`config.mk`:
```
export PLATFORM = ihp-sg13g2
export DESIGN_NAME = fetch_issue_queue
export DESIGN_NICKNAME = d
export VERILOG_FILES = /design/src/rtl/fetch_issue_queue.sv
export SDC_FILE = /design/constraint.sdc
export NUM_CORES = 1
export LEC_CHECK = 0
export BUFFER_PORTS_ARGS = -buffer_cell sg13g2_buf_2
export CAP_MARGIN = 20
export CORE_AREA = 18 18 244 191
export DETAILED_ROUTE_END_ITERATION = 10
export DIE_AREA = 0 0 262 209
export GPL_ROUTABILITY_DRIVEN = 0
export PLACE_DENSITY = 0.83
export SLEW_MARGIN = 10
export SYNTH_ARGS = -nofsm -noshare
export SYNTH_HDL_FRONTEND = slang
export SYNTH_SLANG_ARGS = --single-unit
```
`constraint.sdc`:
```
create_clock -name CLK -period 3.6 [get_ports CLK]
set_clock_uncertainty 0.1 [all_clocks]
set_input_delay 0.72 -clock CLK [delete_from_list [all_inputs] [get_ports CLK]]
set_output_delay 0.72 -clock CLK [all_outputs]
set_load 0.01 [all_outputs]
```
`src/rtl/fetch_issue_queue.sv`:
```
// rtl/fetch_issue_queue.sv - in-order fetch-to-issue queue with flush, halt and optional bypass (FETCH_ISSUE_QUEUE_BYPASS_EN)
module fetch_issue_queue #(
    parameter int DEPTH  = 4,
    parameter int WORD_W = 32
) (
    input  logic                     CLK,
    input  logic                     RST,
    input  logic [WORD_W-1:0]        in_pc,
    input  logic [WORD_W-1:0]        in_instr,
    input  logic                     in_pred,
    input  logic                     flush,
    input  logic                     halt,
    input  logic                     out_ready,
    output logic                     out_valid,
    output logic [WORD_W-1:0]        out_pc,
    output logic [WORD_W-1:0]        out_instr,
    output logic                     out_pred,
    output logic                     freeze,
    output logic [$clog2(DEPTH):0]   count
);

    localparam int AW = $clog2(DEPTH);
    localparam int CW = AW + 1;

    logic [WORD_W-1:0] pc_mem    [DEPTH];
    logic [WORD_W-1:0] instr_mem [DEPTH];
    logic              pred_mem  [DEPTH];

    logic [AW-1:0] rd_ptr;
    logic [AW-1:0] wr_ptr;
    logic [CW-1:0] occ;
    logic          halted;

    logic          full;
    logic          q_valid;
    logic          enq_ok;
    logic          do_wr;
    logic          do_deq;

    // Freeze is decoded from registered state only so fetch never sees a same-cycle input path.
    assign full    = (occ == CW'(DEPTH)) && !halted;
    assign freeze  = full;
    assign count   = occ;
    assign q_valid = (occ != '0) && !halted;
    assign enq_ok  = (in_instr != '0) && !full && !flush && !halted;
    assign do_deq  = q_valid && out_ready && !flush;

`ifdef FETCH_ISSUE_QUEUE_BYPASS_EN
    logic byp;

    // Bypass hands an incoming instruction straight to issue when the queue is empty;
    // this creates a combinational in_* to out_* path that timing must account for.
    assign byp   = (occ == '0) && enq_ok && out_ready;
    assign do_wr = enq_ok && !byp;

    // Head mux: bypassed input takes priority, otherwise the entry at rd_ptr.
    always_comb begin
        out_valid = 1'b0;
        out_pc    = '0;
        out_instr = '0;
        out_pred  = 1'b0;
        if (byp) begin
            out_valid = 1'b1;
            out_pc    = in_pc;
            out_instr = in_instr;
            out_pred  = in_pred;
        end else if (q_valid) begin
            out_valid = 1'b1;
            out_pc    = pc_mem[rd_ptr];
            out_instr = instr_mem[rd_ptr];
            out_pred  = pred_mem[rd_ptr];
        end
    end
`else
    assign do_wr = enq_ok;

    // Head outputs come only from registered storage, gated to zero when nothing is valid.
    always_comb begin
        out_valid = 1'b0;
        out_pc    = '0;
        out_instr = '0;
        out_pred  = 1'b0;
        if (q_valid) begin
            out_valid = 1'b1;
            out_pc    = pc_mem[rd_ptr];
            out_instr = instr_mem[rd_ptr];
            out_pred  = pred_mem[rd_ptr];
        end
    end
`endif

    // Pointer, occupancy and sticky halt tracking; flush collapses the queue to empty.
    always_ff @(posedge CLK) begin
        if (RST) begin
            rd_ptr <= '0;
            wr_ptr <= '0;
            occ    <= '0;
            halted <= 1'b0;
        end else begin
            if (halt) begin
                halted <= 1'b1;
            end
            if (flush) begin
                rd_ptr <= '0;
                wr_ptr <= '0;
                occ    <= '0;
            end else begin
                if (do_wr) begin
                    wr_ptr <= wr_ptr + AW'(1);
                end
                if (do_deq) begin
                    rd_ptr <= rd_ptr + AW'(1);
                end
                occ <= occ + CW'(do_wr) - CW'(do_deq);
            end
        end
    end

    // Entry storage needs no reset; occupancy decides what is meaningful.
    always_ff @(posedge CLK) begin
        if (do_wr) begin
            pc_mem[wr_ptr]    <= in_pc;
            instr_mem[wr_ptr] <= in_instr;
            pred_mem[wr_ptr]  <= in_pred;
        end
    end

endmodule

```
==> results.md, run 1 <==
* Yosys Warn Count at 1
* Final Hold Fails at 0
* Inst Count DP at 1203
* Minimum clock period at roughly 2.7 ns
* Filler cells at ~1600
* Synth cell types at 27
* DR pass1 iterations at 4
* FF-to-FF path depth at 7
* H-tree depth at 3
* Crit Path Category: reg2out
* Vias/cell at between 5 and 6
* Die height at 209 um
* Reg clk slew, reported paths at 0.03 ns
* CTS tree: built
* FP Rows at 45
* Reg2Reg Setup Slack at 1.59 ns
* Die ar. at 54800 um2
* DR vias at 7062
* Final Max Tran Viols at 0
* Power Density at 294 nW/um2
* PortBufs at ~140
* Share of cells above drive strength 1 at around 16%
* Endpoints failing setup at 0
* I/O pins at 140
* Avg Inst Size Synth at about 29 um2
* Clk sink count at 270
* Max incr delay on CP at 0.45 ns
* Clock Root Buffer: buf_8
* Core ar. at 38400 um2
* Outcome: complete, no violations
* Lkg Pwr at 0.893 uW
* Nets at 1318
* Actual slew at the worst max-slew pin at 0.563 ns
* Crit Reg-Reg Endpoint: instr_mem[0][29]$_DFFE_PP_
* PostCTS Resize Cnt at 0
* Initial Utilization at 59.1%
* DR DRC count at 0
* Global-route wire length before repair at around 59 mm
* Largest net degree at the start of global routing at 9
* Fin crit share at between 70% and 80%
* First-iteration detailed-routing DRC count at around 260
* Post-Syn Area at about 23000 um2
* Setup TNS at 0 ns
* Crit-path max FO at 8
* Initial antenna violation count at 0
* Vias in the first global route at 8129
* Unrepaired setup endpoints after global routing: false
* GRT Total Usage at 9.11%
* CTS max path bufs at 3
* Rel. slew slack at between 70% and 80%
* CP Cell Sequence: nor3_1, nor2_1, buf_2, buf_1, buf_1, and2_1, buf_2
* TritonCTS buffer count at 43
* Area grow syn2layout at 21.1%
* Startpoint Class: register
* Antenna diode count at 0
* Max-fanout violation count at 0
* Worst r2r src: count[0]$_SDFF_PP0_
* Post-CTS Setup Bufs at 0
* Fmax at 371 MHz
* Max-cap violations at 0
* Final non-filler cell total at around 1300
* CP arrival at 1.87 ns
* Skew-Pair Late Insertion Delay at roughly 0.30 ns
* HPWL after DPL at ~29 mm
* Crit-path slowest cell: nor2_1
* CP required at 2.78 ns
* Antenna Nets Post-Route at 0
* Worst Hold Class: reg2reg
* Final core occ at 71.5%
* Tap Count at 0
* WL/cell at 30.5 um
* Seq/Total Area, Yosys at between 50% and 60%
* Post-CTS Hold Buffers at 0
* Seq cells post-synth at 270
* GRT overflow at 0
* Worst setup path startpoint: count[0]$_SDFF_PP0_
* Mapped Cells at 776
* Worst setup endpoint: out_instr[29]
* Die X at between 200 and 300 um
* CP Capture Type: output port
* Final Cell Area at around 27000 um2
* Placed cell areas at 25400 um2
* Peak VDD IR at ~6.6 mV
* DRT Wirelength at 38.2 mm
[metrics by stage]
stage                     worst slack (ns)  hold slack, ns  power [uW]
after CTS                            0.813           0.218        8100
after global routing                 0.643           0.221        8290
after detailed placement             0.810           0.209        5410
after floorplan                       1.74           0.198        5230
after global placement               0.836           0.208        5390
final                                0.905           0.214        8080
[per-layer routing]
layer	wire (um)	part of all wire [%]	global-route usage, %
Metal5	9	0.024	0
Metal4	295	0.77	0
Metal3	17500	46	15.4
Metal2	20400	53	21.7
[critical path: cells and delay by family (launching register included)]
kind | cells | cell delay, ns
and+or+nand+nor | 3 | 0.67
buffers and inverters | 4 | 0.64
DFF | 1 | 0.26
[worst min-delay path by stage]
stage	startpoint	end	slack, ns	cells past startpoint
after floorplan	halted$_SDFFE_PP0P_	halted$_SDFFE_PP0P_	0.20	2
after global placement	instr_mem[0][5]$_DFFE_PP_	instr_mem[0][5]$_DFFE_PP_	0.21	1
after detailed placement	pc_mem[1][20]$_DFFE_PP_	pc_mem[1][20]$_DFFE_PP_	0.21	1
after CTS	instr_mem[1][8]$_DFFE_PP_	instr_mem[1][8]$_DFFE_PP_	0.22	1
after global routing	pc_mem[1][26]$_DFFE_PP_	pc_mem[1][26]$_DFFE_PP_	0.22	1
final	pc_mem[1][8]$_DFFE_PP_	pc_mem[1][8]$_DFFE_PP_	0.21	1
[synthesized netlist by cell type, drive strengths merged]
cell    count  area [um2]
a21oi       1        9.07
and2       68         617
and4        2        29.0
o21ai       2        18.1
inv         3        16.3
dfrbpq    270       13200
nand3       3        27.2
a21o        2        25.4
nand2b      2        18.1
xnor2       2        29.0
buf        56        1020
mux2      265        4810
or2         2        18.1
nand2       4        29.0
nor2       13        98.0
mux4       65        2480
nor4        8        87.1
xor2        1        14.5
tiehi       1        7.26
nor3        5        74.4
a221oi      1        14.5
[flip-flops by register name, summed over array words and instances, names as in the netlist, named ones only]
name       cells
instr_mem    128
pc_mem       128
pred_mem       4
count          3
rd_ptr         2
wr_ptr         2
halted         1
[report_power, final]
part           internal, uW  total (uW)  switching, uW
Clock                  1790        2690            894
Combinational           380         590            210
Sequential             4640        4800            161
[kinds of logic after synthesis]
kind of cell	after synthesis	share of synthesized area (%)
mux	330	32.1
buf+inv	59	4.56
simple gates	107	4.40
compound gates	6	0.296
other cells	1	0.0320
xor+xnor	3	0.192
flops	270	58.4
[final cells by class]
class,instances,area [um2],area share [%]
Sequential cell,270,13200,48.2
Multi-Input combinational cell,446,8390,30.6
Clock buffer,49,2030,7.39
Tie cell,270,1960,7.14
Timing Repair Buffer,214,1810,6.60
Inverter,3,16.3,0.0595
Clock inverter,1,7.26,0.0264
[cell usage in the layout (no fill, tap or decap), types with 9 or more instances in the layout]
cell type  Yosys  final
buf_1         18     72
dfrbpq_1     270    270
buf_8         22      9
and2_1        68     68
buf_2          9    142
mux2_1       265    265
tiehi          1    270
nor2_1        12     12
mux4_1        65     65
buf_16         6     40
No activity file was read; power rests on OpenSTA's default activity.
==> run 2, diff against run 1 <==
- CORE_AREA: 18 18 244 191 -> 18 18 248 194
- DIE_AREA: 0 0 262 209 -> 0 0 266 212
- PLACE_DENSITY: 0.83 -> 0.81
- clock period: 3.6 -> 2.5 ns (I/O delays scaled with it)
==> results.md, run 2 (same netlist as run 1, synthesis figures left out) <==
* Placed cell areas at 25600 um2
* DRT Wirelength at 37.8 mm
* DR pass1 iterations at 4
* PostCTS Resize Cnt at 0
* Vias in the first global route at 7954
* Outcome: complete, no violations
* Initial Utilization at about 57%
* Rel. slew slack at 83.7%
* Tap Count at 0
* Setup TNS at 0 ns
* Worst path bufs/invs at 4
* Crit-path max FO at 8
* Max-fanout violation count at 0
* TritonCTS buffer count at 43
* Startpoint Class: register
* Power Density at 421 nW/um2
* Max incr delay on CP at 0.27 ns
* Share of cells above drive strength 1 at 18.6%
* Post-CTS Setup Bufs at 0
* GRT overflow at 0
* Max-cap violations at 0
* Vias/cell at 5.56
* CP most frequent cell: buf_1
* Filler cells at 1658
* Die X at 266 um
* PortBufs at 139
* Fin crit share at 87.2%
* Minimum clock period at 2.18 ns
* Crit-path slowest cell: buf_1
* HPWL after DPL at 28.6 mm
* Actual slew at the worst max-slew pin at 0.410 ns
* DR vias at approximately 7000
* Reg clk slew, reported paths at 0.03 ns
* Peak VDD IR at 5.42 mV
* Final Cell Area at 27600 um2
* DR DRC count at 0
* Fmax at approximately 460 MHz
* Initial antenna violation count at 0
* GRT Total Usage at 8.71%
* CTS max path bufs at 3
* Area grow syn2layout at 21.7%
* Worst Hold Class: reg2reg
* WL/cell at 30.1 um
* Nets at 1320
* Endpoints failing setup at 0
* CP Capture Type: output port
* Final Hold Fails at 0
* Antenna Nets Post-Route at 0
* Crit Path Category: reg2out
* I/O pins at 140
* Post-CTS Hold Buffers at 0
* Antenna diode count at 0
* H-tree depth at 3
* Largest regs: instr_mem: 128 flops, pc_mem: 128 flops, pred_mem: 4 flops
* Clock Root Buffer: buf_8
* CTS tree: built
* Global-route wire length before repair at 57.5 mm
* Unrepaired setup endpoints after global routing: false
* First-iteration detailed-routing DRC count at 219
* Core ar. at 39900 um2
* Die ar. at around 56000 um2
* Clk sink count at 270
* FP Rows at 46
* Top Family by Delay on Critical Path: buffers and inverters
* Final Max Tran Viols at 0
* Lkg Pwr at 0.985 uW
* Largest net degree at the start of global routing at 9
* Die height at 212 um
* CP required at 1.90 ns
* CP arrival at 1.58 ns
* Most frequent cells in the layout: dfrbpq_1, tiehi, mux2_1, buf_2, and2_1
* CP Cell Sequence: nor3_1, nor2_1, buf_1, buf_1, buf_1, and2_1, buf_2
* Skew-Pair Late Insertion Delay at 0.30 ns
-- run 2: changes by cell type in the layout (fill, tap and decap cells not counted), sizes merged --
| cell | previous run | this run |
|---|---|---|
| buf | 263 | 265 |
-- run 2: metal layers --
metal	track usage, %	wire [um]	vias to the layer above
Metal1	-	-	3805
Metal2	20.4	20000	3142
Metal3	15.0	17400	25
Metal4	0	263	0
Metal5	0	0	-
-- run 2: metrics by stage --
stage | total power [uW] | setup slack, ns | util, % | instances | hold WS (ns)
after global placement | 7760 | 0.329 | 64.1 | 1205 | 0.208
final | 11600 | 0.321 | 69.2 | 1255 | 0.214
after detailed placement | 7800 | 0.272 | 64.1 | 1205 | 0.209
after floorplan | 7520 | 0.859 | - | 1045 | 0.198
after CTS | 11600 | 0.276 | 69.2 | 1255 | 0.217
after global routing | 11900 | 0.150 | 69.2 | 1255 | 0.222
-- run 2: worst paths after layout --
kind / start / endpoint / slack (ns) / cells after the start
setup / recovery: count[0]$_SDFF_PP0_ / out_pc[0] / 0.32 / 7
hold / removal: pc_mem[0][17]$_DFFE_PP_ / pc_mem[0][17]$_DFFE_PP_ / 0.21 / 1
setup reg to reg: halted$_SDFFE_PP0P_ / instr_mem[0][8]$_DFFE_PP_ / 0.81 / 7
hold reg to reg: pc_mem[0][17]$_DFFE_PP_ / pc_mem[0][17]$_DFFE_PP_ / 0.21 / 1
-- run 2: final cells by class --
cell class,instances,area (um2),area share (%)
Sequential cell,270,13200,47.9
Multi-Input combinational cell,446,8390,30.4
Clock buffer,49,2030,7.35
Tie cell,270,1960,7.10
Timing Repair Buffer,216,1960,7.10
Inverter,3,16.3,0.0592
Clock inverter,1,7.26,0.0263
-- run 2: worst reg2reg max path, stage by stage (launching register included) --
cell,delay [ns]
dfrbpq_1,0.20
or2_1,0.16
a21o_1,0.12
a21o_1,0.21
nor3_2,0.20
buf_4,0.19
buf_1,0.20
mux2_1,0.21
-- run 2: report_power, final --
part	switching [uW]	internal [uW]
clock network	1270	2580
logic	298	550
registers	234	6680
==> run 3, diff against run 2 <==
- CORE_AREA: 18 18 248 194 -> 18 18 265 207
- DIE_AREA: 0 0 266 212 -> 0 0 283 225
- PLACE_DENSITY: 0.81 -> 0.71
- REMOVE_ABC_BUFFERS: not set -> 1
==> results.md, run 3 (same netlist as run 1, synthesis figures left out) <==
* Outcome: complete, no violations
* Initial antenna violation count at 0
* Worst path depth at 7
* Minimum clock period at 2.23 ns
* Vias in the first global route at 8118
* Worst setup endpoint: out_pc[2]
* Die X at 283 um
* Max incr delay on CP at ~0.26 ns
* DR vias at 6945
* CP Cell Sequence: nor3_1, nor2_1, buf_1, buf_1, buf_1, and2_1, buf_2
* Worst setup path startpoint: count[0]$_SDFF_PP0_
* Setup TNS at 0 ns
* Clk sink count at between 200 and 300
* Worst path bufs/invs at 4
* Actual slew at the worst max-slew pin at 0.448 ns
* Largest net degree at the start of global routing at 9
* Peak VDD IR at 6.74 mV
* FF-to-FF path depth at 6
* Fmax at 448 MHz
* PortBufs at 139
* Reg clk slew, reported paths at 0.02 ns
* DR pass1 iterations at 4
* CP arrival at ~1.6 ns
* Post-CTS Setup Bufs at 0
* First-iteration detailed-routing DRC count at about 200
* Largest regs: instr_mem: 128 flops, pc_mem: 128 flops, pred_mem: 4 flops
* Nets at 1326
* Die height at 225 um
* Most frequent cells in the layout: dfrbpq_1, tiehi, mux2_1, buf_2, and2_1
* Worst Hold Class: reg2reg
* Share of cells above drive strength 1 at 17.6%
* FP Rows at 49
* PnR Total Power at 11600 uW
* PostCTS Resize Cnt at 0
* Crit Reg-Reg Endpoint: pc_mem[2][9]$_DFFE_PP_
* Vias/cell at roughly 5.5
* Final Max Tran Viols at 0
* Power Density at 420 nW/um2
* Antenna Nets Post-Route at 0
* CP Capture Type: output port
* Clock Root Buffer: buf_8
* Fin crit share at 89.2%
* CTS tree: built
* Startpoint Class: register
* Max-cap violations at 0
* Area of the multi-input gates at between 8000 and 9000 um2
* DR DRC count at 0
* Rel. slew slack at 82.1%
* Global-route wire length before repair at roughly 58 mm
* Post-CTS Hold Buffers at 0
* CTS max path bufs at 3
* Die ar. at 63700 um2
* GRT overflow at 0
* Tap Count at 0
* Crit Path Category: reg2out
* DRT Wirelength at between 30 and 40 mm
* CP most frequent cell: buf_1
* Max-fanout violation count at 0
* I/O pins at 140
* Initial Utilization at 49.6%
* Antenna diode count at 0
* TritonCTS buffer count at 43
* Endpoints failing setup at 0
* H-tree depth at 3
* GRT Total Usage at 7.76%
* Core ar. at between 40000 and 50000 um2
* Area grow syn2layout at 22.3%
* WL/cell at 29.8 um
* Unrepaired setup endpoints after global routing: false
* Skew-Pair Late Insertion Delay at 0.30 ns
* Lkg Pwr at 1.32 uW
* Crit-path max FO at 8
* Reg2Reg Setup Slack at 0.71 ns
* Worst r2r src: count[0]$_SDFF_PP0_
* CP required at between 1.5 and 2 ns
* HPWL after DPL at 28.8 mm
* Final Hold Fails at 0
* Crit-path slowest cell: dfrbpq_1
* Filler cells at about 2200
* Register area at 13200 um2
* Top Family by Delay on Critical Path: buffers and inverters
run 3: changes by cell type in the layout (fill, tap and decap cells not counted):
cell,before,now
buf_8,11,18
buf_1,38,55
buf_2,169,151
run 3: through the flow:
step	area, um2	utilization, %	setup WS, ns	hold slack, ns	instances
final	27700	60.6	0.270	0.214	1261
after global routing	27700	60.6	0.0278	0.196	1261
after CTS	27700	60.6	0.178	0.204	1261
after detailed placement	25700	56.2	0.202	0.209	1211
after global placement	25700	56.2	0.225	0.208	1211
after floorplan	23600	-	-1.02	0.198	989
run 3: power by group:
group | switching [uW] | total, uW | internal (uW)
combinational | 295 | 845 | 550
clock | 1290 | 3880 | 2580
sequential | 227 | 6910 | 6680
total | 1820 | 11600 | 9810
run 3: per-layer routing:
| metal | vias up | routed length [um] | global-route usage [%] |
|---|---|---|---|
| Metal4 | 2 | 110 | 0 |
| Metal1 | 3830 | - | - |
| Metal5 | - | 7 | 0 |
| Metal2 | 3093 | 18900 | 17.2 |
| Metal3 | 20 | 18600 | 14.1 |
run 3: how the worst min path moves through the flow:
stage,start,endpoint,slack [ns],depth (start not counted)
2_1_floorplan,halted$_SDFFE_PP0P_,halted$_SDFFE_PP0P_,0.20,2
3_3_place_gp,pc_mem[2][14]$_DFFE_PP_,pc_mem[2][14]$_DFFE_PP_,0.21,1
3_5_place_dp,instr_mem[0][21]$_DFFE_PP_,instr_mem[0][21]$_DFFE_PP_,0.21,1
4_1_cts,RST,halted$_SDFFE_PP0P_,0.20,2
5_1_grt,RST,halted$_SDFFE_PP0P_,0.20,2
6_report,pc_mem[1][24]$_DFFE_PP_,pc_mem[1][24]$_DFFE_PP_,0.21,1
run 3: layout make-up:
type / instances / share of cell area, %
flip-flops and latches: 270 / 47.7
tie cells: 270 / 7.07
multi-input cells: 446 / 30.3
inverters: 3 / 0.0589
clock buffers: 49 / 7.31
repair buffers: 222 / 7.52
clock inverters: 1 / 0.0262
